**config.mk**
```make
export PLATFORM = asap7
export DESIGN_NAME = zero_count_expander
export DESIGN_NICKNAME = d
export VERILOG_FILES = /design/src/rtl/zero_count_expander.sv
export SDC_FILE = /design/constraint.sdc
export NUM_CORES = 1
export LEC_CHECK = 0
export ABC_AREA = 1
export BUFFER_PORTS_ARGS = -buffer_cell BUFx2_ASAP7_75t_R
export CAP_MARGIN = 20
export CORE_ASPECT_RATIO = 0.8
export CORE_UTILIZATION = 45
export CORNER = WC
export CTS_CLUSTER_DIAMETER = 5
export CTS_CLUSTER_SIZE = 28
export DETAILED_ROUTE_END_ITERATION = 7
export HOLD_SLACK_MARGIN = 5.0
export PLACE_DENSITY = 0.71
export SYNTH_ARGS = -nofsm -noshare
export SYNTH_HDL_FRONTEND = slang
export SYNTH_SLANG_ARGS = --single-unit
```
**constraint.sdc**
```tcl
# times in ps, capacitances in fF
create_clock -name CLK -period 555 [get_ports CLK]
set_input_delay 111 -clock CLK [delete_from_list [all_inputs] [get_ports CLK]]
set_output_delay 111 -clock CLK [all_outputs]
set_load 1 [all_outputs]
```
**src/rtl/zero_count_expander.sv**
```systemverilog
// rtl/zero_count_expander.sv - serial builder of a word with a requested count of LSB zero bits (optional checker: ZERO_EXP_SELFCHECK_EN)
module zero_count_expander #(
  parameter int WIDTH = 8,
  parameter int CNT_W = $clog2(WIDTH + 1)
) (
  input  logic             CLK,
  input  logic             RST,
  input  logic             enable,
  input  logic             in_valid,
  output logic             in_ready,
  input  logic [CNT_W-1:0] zero_count,
  output logic             out_valid,
  input  logic             out_ready,
  output logic [WIDTH-1:0] number,
  output logic [WIDTH-1:0] led,
  output logic             ovf,
  output logic             chk_err
);

  typedef enum logic [1:0] {IDLE, BUILD, HOLD} state_t;

  localparam logic [CNT_W-1:0] WIDTH_C  = CNT_W'(WIDTH);
  localparam logic [CNT_W-1:0] LAST_IDX = CNT_W'(WIDTH - 1);

  state_t           state, state_nxt;
  logic [CNT_W-1:0] index, index_nxt;
  logic [CNT_W-1:0] count, count_nxt;
  logic [WIDTH-1:0] number_nxt;
  logic             out_valid_nxt;
  logic             ovf_nxt;

  // Requests are only taken while idle, enabled and out of reset.
  assign in_ready = (state == IDLE) && enable && RST;

  // State register; reset aborts any build or held word.
  always_ff @(posedge CLK) begin
    if (!RST) state <= IDLE;
    else      state <= state_nxt;
  end

  // Next-state and datapath updates; index is one bit wider than a bit index so it can reach WIDTH.
  always_comb begin
    state_nxt     = state;
    index_nxt     = index;
    count_nxt     = count;
    number_nxt    = number;
    out_valid_nxt = out_valid;
    ovf_nxt       = ovf;
    case (state)
      IDLE: begin
        if (in_valid && in_ready) begin
          count_nxt  = (zero_count > WIDTH_C) ? WIDTH_C : zero_count;
          ovf_nxt    = (zero_count > WIDTH_C);
          index_nxt  = '0;
          number_nxt = '1;
          state_nxt  = BUILD;
        end
      end
      BUILD: begin
        if (enable) begin
          for (int i = 0; i < WIDTH; i++) begin
            if (CNT_W'(i) == index) number_nxt[i] = !(index < count);
          end
          index_nxt = index + CNT_W'(1);
          if (index == LAST_IDX) begin
            state_nxt     = HOLD;
            out_valid_nxt = 1'b1;
          end
        end
      end
      HOLD: begin
        if (out_ready) begin
          out_valid_nxt = 1'b0;
          state_nxt     = IDLE;
        end
      end
      default: state_nxt = IDLE;
    endcase
  end

  // Datapath registers; led trails number by one cycle.
  always_ff @(posedge CLK) begin
    if (!RST) begin
      index     <= '0;
      count     <= '0;
      number    <= '1;
      led       <= '1;
      out_valid <= 1'b0;
      ovf       <= 1'b0;
    end else begin
      index     <= index_nxt;
      count     <= count_nxt;
      number    <= number_nxt;
      led       <= number;
      out_valid <= out_valid_nxt;
      ovf       <= ovf_nxt;
    end
  end

`ifdef ZERO_EXP_SELFCHECK_EN
  logic             chk_pend;
  logic [CNT_W-1:0] zeros;

  // Zero-bit count of the finished word.
  always_comb begin
    zeros = '0;
    for (int i = 0; i < WIDTH; i++) zeros = zeros + CNT_W'(!number[i]);
  end

  // Check once on the cycle after entering HOLD; the error is sticky until reset.
  always_ff @(posedge CLK) begin
    if (!RST) begin
      chk_pend <= 1'b0;
      chk_err  <= 1'b0;
    end else begin
      chk_pend <= (state == BUILD) && (state_nxt == HOLD);
      if (chk_pend && (zeros != count)) chk_err <= 1'b1;
    end
  end
`else
  assign chk_err = 1'b0;
`endif

endmodule

```
After elaboration in Yosys (flattened, before gate mapping)
Cells that the tools add are included.
{"block": "word_totals", "inputBits": 9, "elab_cells": 83, "out_inout_bits": 20, "ff_bits": 28}
{"block": "classes", "eq_ne": 22, "magnitude_cmp": 2, "addsub": 1, "reduce_logical": 20, "n_mux": 24}
{"operator": "AND reduction 4 bit", "count": 10}
{"operator": "!= test 2 bit (second input constant)", "count": 11}
{"operator": "equality test 3 x 4 -> 1 bit (first input constant)", "count": 4}
{"operator": "2-to-1 mux 8 bit", "count": 2}
{"operator": "case mux 8 bit (2 select lines)", "count": 1}
{"operator": "2-to-1 mux 4 bit", "count": 3}
{"operator": "2-to-1 mux 1 bit", "count": 11}
{"operator": "equality test 2 x 4 -> 1 bit (first input constant)", "count": 2}
{"operator": "2-to-1 mux 2 bit", "count": 4}
{"operator": "case mux 4 bit (2 select lines)", "count": 1}
{"operator": "case mux 2 bit (3 select lines)", "count": 1}
{"operator": "adder 4 x 1 -> 4 bit (second input constant)", "count": 1}
{"operator": "equality test 1 x 4 -> 1 bit (first input constant)", "count": 1}
{"operator": "equality test 4 x 3 -> 1 bit (second input constant)", "count": 1}
{"operator": "> comparator 4 bit (second input constant)", "count": 1}
{"operator": "logical NOT 4 bit", "count": 1}
{"operator": "less-than comparator 4 bit", "count": 1}
{"operator": "nonzero test 2 bit", "count": 2}
{"operator": "logical AND 1 bit", "count": 3}
{"operator": "AND reduction 3 bit", "count": 1}
{"operator": "equality test 2 x 1 -> 1 bit (second input constant)", "count": 1}
{"operator": "equality test 2 bit (second input constant)", "count": 1}
{"operator": "logical NOT 2 bit", "count": 1}
{"operator": "!= test 2 x 1 -> 1 bit (second input constant)", "count": 1}
{"operator": "3 further kinds", "count": 3}

Depth between registers and ports, before layout
Gate-level depths: netlist of the first run.
{"block": "logic_depth", "depth_word": 6, "ltp_mapped": 8}

Least setup slack after synthesis of the first run
Ideal clock, no wire load.
{"block": "synth_path", "path_kind": "input -> register", "start": "in RST", "end": "reg number[0]", "required_time_ps": 525.0, "setup_slack_ps": 195.2, "t_arrival_ps": 329.8, "stages": 8, "n_path_buf": 1, "path_cell_list": "BUFx6f NAND2x2 NOR2x2 NAND2x2 NAND2x2 INVx6 OAI21x1 NAND2x2"}
{"block": "synth_between", "elab_chain_cells": 4}
{"item": "start: declaration", "line_no": "7", "text": "input logic RST,"}
{"item": "logical AND 1 bit", "line_no": "33", "text": "assign in_ready = (state == IDLE) && enable && RST;"}
{"item": "named net in_ready", "line_no": "10", "text": "output logic in_ready,"}
{"item": "logical AND 1 bit", "line_no": "51", "text": "if (in_valid && in_ready) begin"}
{"item": "!= test 2 x 1 -> 1 bit (no line)"}
{"item": "AND reduction 4 bit (no line)"}
{"item": "end signal: assignment", "line_no": "93", "text": "number <= number_nxt;"}
{"item": "end: declaration", "line_no": "14", "text": "output logic [WIDTH-1:0] number,"}
The timed path passes the listed nets, and every way through them passes these cells.
A chain may end at the register's enable or synchronous reset.

Final worst setup path of the first run
{"block": "layout_path", "start": "reg state[0]", "end": "reg number[6]"}
{"block": "layout_between", "elab_chain_cells": 6}
{"item": "start: declaration", "line_no": "25", "text": "state_t state, state_nxt;"}
{"item": "start signal: assignment", "line_no": "38", "text": "else state <= state_nxt;"}
{"item": "logical NOT 2 bit", "line_no": "33, 49"}
{"item": "logical AND 1 bit (2 in series)", "line_no": "33"}
{"item": "logical AND 1 bit", "line_no": "51"}
{"item": "!= test 2 x 1 -> 1 bit (no line)"}
{"item": "AND reduction 4 bit (no line)"}
Parallel ways exist; a longest one is shown, timed or not.

==> run metrics, run 1 <==
grt M4 use 0.0273; Setup WS post-layout ~130 ps; critical path launch point state[0]; worst vdd rail ir drop 1.15 mV; antenna-violating nets left 0; Synth-to-Final Area Change 13.7%; Final Cell Area about 25 µm²; crit share post-route 0.770; Port Buf Inserts 27; DIE HEIGHT approximately 8.3 µm; DP Wirelength 282 µm; CP Capture Type flop; Lkg Pwr 0.315 µW; hold buffer count at cts 0; full die area a little over 80 µm²; fillers 262; CP endpoint number[6]; R2R Path End number[6]; crit start category flop; top-area cell type share of the netlist area 0.368; leading area contributor after synthesis DFFHQNx1; global placement routability congestion 0.480; Fmax approximately 2.3 GHz; Max Root-Sink Buffers 2; Fin. Hold Viols 0; vias in the first global route 1,444; Routed wire per std cell 1.47 µm; final hold slack ~63 ps; layer with the highest usage M2; complex-gate fraction of the synthesized area 0.273; die width 9.85 µm; Critical Path RT about 610 ps; Power Total 85.7 µW; Ant. Diodes 0; worst-margin pin slew 228 ps; number of library cell types mapped by synthesis 22; Initial DRC Count 19; sequential area share after synthesis 0.368; Ys Warns 1; Pwr Density 3400 nW/µm²; min-delay worst type reg2reg; clock latency at the later pin of the worst-skew pair 79 ps; initial core utilization 0.480; kind of critical path reg2reg; # Post-CTS Setup Buffers 0; worst r2r path cells 7; routed via count approximately 1,400; Root Driver BUFx2; TritonCTS Sinks 28; Mapped Nets 186; setup TNS 0 ps; final WL ~360 µm; Via density 5.73; MaxCap Viol Count 0; Mapped Cells 177; CTS tree done; crit-path cells NAND2x1 > NOR2x2 > NAND2x2 > NAND2x2 > INVx6 > OAI21x1 > NAND2x2; Final min period 427 ps; grt M2 use 0.124; PostCTS Resize Cnt 0; CP max stage delay 121 ps; worst relative slew slack 0.289; Slowest-stage cell, CP DFFHQNx1; Hold Path Depth 1; largest family of logic cells by synthesized area compound AO/OA/AOI/OAI gates; post-synthesis simple-gate area fraction 0.245; H-tree level count 1; nets 213; WP data arrival 487 ps; #FFs+latches synth 28; max-slew violations 0; GRT Residual Overflow 0; cell mode on critical path NAND2x2; drt pass-1 iters 3; FP Rows 22; DP Area about 25 µm²; top cells by area, synth DFFHQNx1 (37%), AOI21x1 (16%), NAND2x1 (7.9%); setup clock skew after layout 9.81 ps; Max Fanout on Critical Path 19; unrepaired setup endpoints after global routing false; grt M3 use 0.123; clock buffer count from CTS 3; synthesized area 22.2 µm²; first-pass GRT wire length ~630 µm; Adder-Cell Fraction of Synth Area 0; share of cells above drive strength 1 0.286; core region area 46.2 µm²; pin count of the biggest net entering global routing 20; final setup fails 0; status completed; Reg2Reg Launch Point state[0]; r2r setup slk between 100 and 150 ps; global-route usage over all layers 0.0591; I/O Pins 29; DRC Markers 0; xor and xnor area share after synthesis 0.0145; Mapped Avg Cell Area 0.125 µm²; Reg clk slew, reported paths 78 ps; pre-CTS setup slack 96.4 ps
-- layout by cell type, fill, tap and decap left out, types with 2 or more instances in the layout --
master,n
NAND2x2,11
NOR2x1,10
NAND2x1,20
XOR2x2,2
INVx1,29
AOI21x1,31
AND3x1,6
DFFHQNx1,28
BUFx2,31
AND2x2,5
OAI21x1,11
INVx3,3
OA21x2,3
AO21x1,6
-- synthesized netlist by cell type --
library cell	instances
BUFx6f	2
AOI21x1	31
OAI22x1	1
INVx1	29
BUFx2	4
AND3x1	6
OAI21x1	11
TIELOx1	1
DFFHQNx1	28
NOR2x1	10
NAND2x1	20
AO21x1	6
OR3x1	1
NOR2x2	1
AOI211x1	1
NAND2x2	11
INVx3	2
OA21x2	3
INVx6	1
XOR2x2	2
AND2x2	5
INVx2	1
-- layout make-up --
class	count	area [µm²]	area share
clock inverters	1	0.0729	0.00289
repair buffers	28	2.04	0.0810
clock buffers	3	0.219	0.00868
flip-flops and latches	28	8.16	0.324
tie cells	1	0.0437	0.00174
well taps	44	1.28	0.0509
inverters	33	1.59	0.0630
multi-input cells	109	11.8	0.468
-- worst min-delay path by stage --
stage	startpoint	to	slack, ps
floorplan	number[0]	led[0]	73
global placement	number[3]	led[3]	74
detailed placement	number[2]	led[2]	75
CTS	number[5]	led[5]	63
global route	zero_count[1]	count[1]	65
finish	number[5]	led[5]	63
-- power by group --
part           switching (µW)  total, µW  internal [µW]  leakage, µW
Sequential               1.14       50.5           49.3       0.0843
Combinational            9.27       15.7           6.22        0.227
Clock                    14.4       19.5           5.09      0.00389
-- cells by family after synthesis --
logic type	after synthesis
XOR/XNOR	2
AO/OA/AOI/OAI	53
buffers and inverters	39
flip-flops	28
other	1
AND/OR/NAND/NOR	54
-- registers in the layout, summed over array words and instances, names as in the netlist --
register,flops
number,8
index,4
ovf,1
state,2
out_valid,1
led,8
count,4
-- worst max-delay path, delay by kind of cell, from the launching register on --
kind | cells | cell delay (ps)
simple gates | 5 | 222
compound gates | 1 | 26
buf+inv | 1 | 34
flops | 1 | 121
-- stage by stage --
stage	instances	util
after detailed placement	243	0.539
after global routing	247	0.546
final	247	0.546
after floorplan	177	-
after global placement	243	0.539
after CTS	247	0.546
-- routing by layer --
layer,wire length [µm],up-vias
M1,-,603
M4,28,14
M2,146,743
M3,177,56
M5,11,0
M6,0,0
M7,0,-
Power figures use the tool's default switching activity.
==> inputs of run 2 (changes only) <==
--- a/config.mk
+++ b/config.mk
@@ -15,7 +15,7 @@
 export CTS_CLUSTER_SIZE = 28
 export DETAILED_ROUTE_END_ITERATION = 7
 export HOLD_SLACK_MARGIN = 5.0
-export PLACE_DENSITY = 0.71
+export PLACE_DENSITY = 0.73
 export SYNTH_ARGS = -nofsm -noshare
 export SYNTH_HDL_FRONTEND = slang
 export SYNTH_SLANG_ARGS = --single-unit
==> constraint.sdc (replaced) <==
# times in ps, capacitances in fF
create_clock -name CLK -period 390 [get_ports CLK]
set_input_delay 78 -clock CLK [delete_from_list [all_inputs] [get_ports CLK]]
set_output_delay 78 -clock CLK [all_outputs]
set_load 1 [all_outputs]
==> run 2 against run 1 <==
Clock skew decreased by 1.5 ps. Sequential cell count unchanged. Combinational power increased by 45%. Sequential share of layout area decreased by 0.87 points. Die area unchanged. Clock-buffer cell count unchanged. Clock power increased by 42%.
==> run metrics, run 2 (synthesis gave the netlist of run 1 again) <==
Pwr Density 4710 nW/µm²; TritonCTS Sinks 28; Critical Path RT 312 ps; Lkg Pwr ~0.33 µW; Reg2Reg Launch Point index[3]; clock buffer count from CTS 3; register area 8.16 µm²; setup clock skew after layout 8.32 ps; biggest registers after layout led (8), number (8); FP Rows 22; crit share post-route 0.976; first-pass GRT wire length 588 µm; Max Root-Sink Buffers 2; routed via count 1,439; Max Fanout on Critical Path 5; DIE HEIGHT 8.28 µm; Final min period between 300 and 400 ps; kind of critical path reg2out; most frequent cells in the layout BUFx2 (35), AOI21x1 (31), INVx1 (29); commonest non-fill, non-tap cell in the layout BUFx2; DRC Markers 0; MaxCap Viol Count 0; Port Buf Inserts 27; area of the multi-input gates 11.8 µm²; clock share of power 0.227; CTS tree done; final setup fails 0; Initial DRC Count 10; core region area approximately 46 µm²; status completed; vias in the first global route 1,376; Worst Hold End out_valid; die width 9.85 µm; global placement routability congestion 0.471; switching share of power 0.288; CP Capture Type output port; Ant. Diodes 0; full die area 81.5 µm²; max-slew violations 0; Root Driver BUFx2; pre-CTS setup slack 17.5 ps; final WL 332 µm; worst-margin pin slew 138 ps; unrepaired setup endpoints after global routing true; Sequential Power Share 0.588; Synth-to-Final Area Change 16.8%; share of cells above drive strength 1 0.313; R2R Path End number[1]; worst vdd rail ir drop 1.69 mV; global-route usage over all layers 0.0554; H-tree level count 1; antenna-violating nets left 0; drt pass-1 iters 3; fillers 274; Pint 86.6 µW; setup TNS 0 ps; initial core utilization 0.480; min-delay worst type in2reg; pin count of the biggest net entering global routing 17; nets 221; worst r2r path cells 6; Fmax around 2.6 GHz; worst relative slew slack 0.569; GRT Residual Overflow 0; Comb pwr share 0.186; I/O Pins 29; Setup WS post-layout 9.19 ps; clock latency at the later pin of the worst-skew pair 78 ps; switching power 35.1 µW; Hold Path Depth 3; Routed wire per std cell 1.30 µm; Via density 5.64; crit start category flop; DP Wirelength 261 µm; Fin. Hold Viols 0; r2r setup slk 20 ps; Reg clk slew, reported paths 75 ps; Worst Min Path Start out_ready; WP data arrival 303 ps
run 2: power by group through the flow:
stage	clock network [µW]	registers (µW)	logic, µW
3_5_place_dp	0	74.5	22.7
4_1_cts	28.4	71.8	22.7
6_report	27.7	71.7	22.7
2_1_floorplan	0	74.4	17.9
5_1_grt	30.3	72.0	24.1
3_3_place_gp	0	74.4	22.6
run 2: final cells by class:
cell class / instances / share of cell area
clock buffers: 3 / 0.00844
clock inverters: 1 / 0.00281
inverters: 33 / 0.0613
multi-input cells: 109 / 0.455
flip-flops and latches: 28 / 0.315
well taps: 44 / 0.0495
tie cells: 1 / 0.00169
repair buffers: 36 / 0.106
run 2: what timing repair did:
item	CTS	global route
hold endpoints to repair	0	0
setup buffers	0	2
gates resized for setup	0	1
endpoints found under the setup margin	0	2
hold buffers	0	0
run 2: worst max-delay path, stage by stage (launching register included):
cell and delay [ps]:
DFFHQNx1 121, NAND2x1 43, NOR2x2 28, BUFx3 32
run 2: per-stage QoR:
stage	instances	hold WS (ps)	cell area [µm²]	power [µW]	utilization
global route	255	32.8	25.9	126	0.561
finish	255	35.7	25.9	122	0.561
floorplan	177	73.1	22.2	92.3	-
detailed placement	249	74.1	25.4	97.2	0.550
global placement	249	73.5	25.4	97.0	0.550
CTS	253	34.5	25.7	123	0.556
run 2: worst max path at each step:
stage / start / to / slack, ps
after floorplan: state[1] / number[0] / 33
after global placement: state[0] / index[2] / 15
after detailed placement: state[0] / index[2] / 17
after CTS: state[0] / in_ready / 3
after global routing: state[0] / in_ready / -9
final: state[0] / in_ready / 9
run 2: metal layers:
metal / routed length (µm) / up-vias / track usage
M1: - / 619 / -
M2: 152 / 754 / 0.138
M3: 143 / 50 / 0.0932
M4: 24 / 16 / 0.0244
M5: 11 / 0 / 0.0155
M6: 0 / 0 / 0
M7: 0 / - / 0
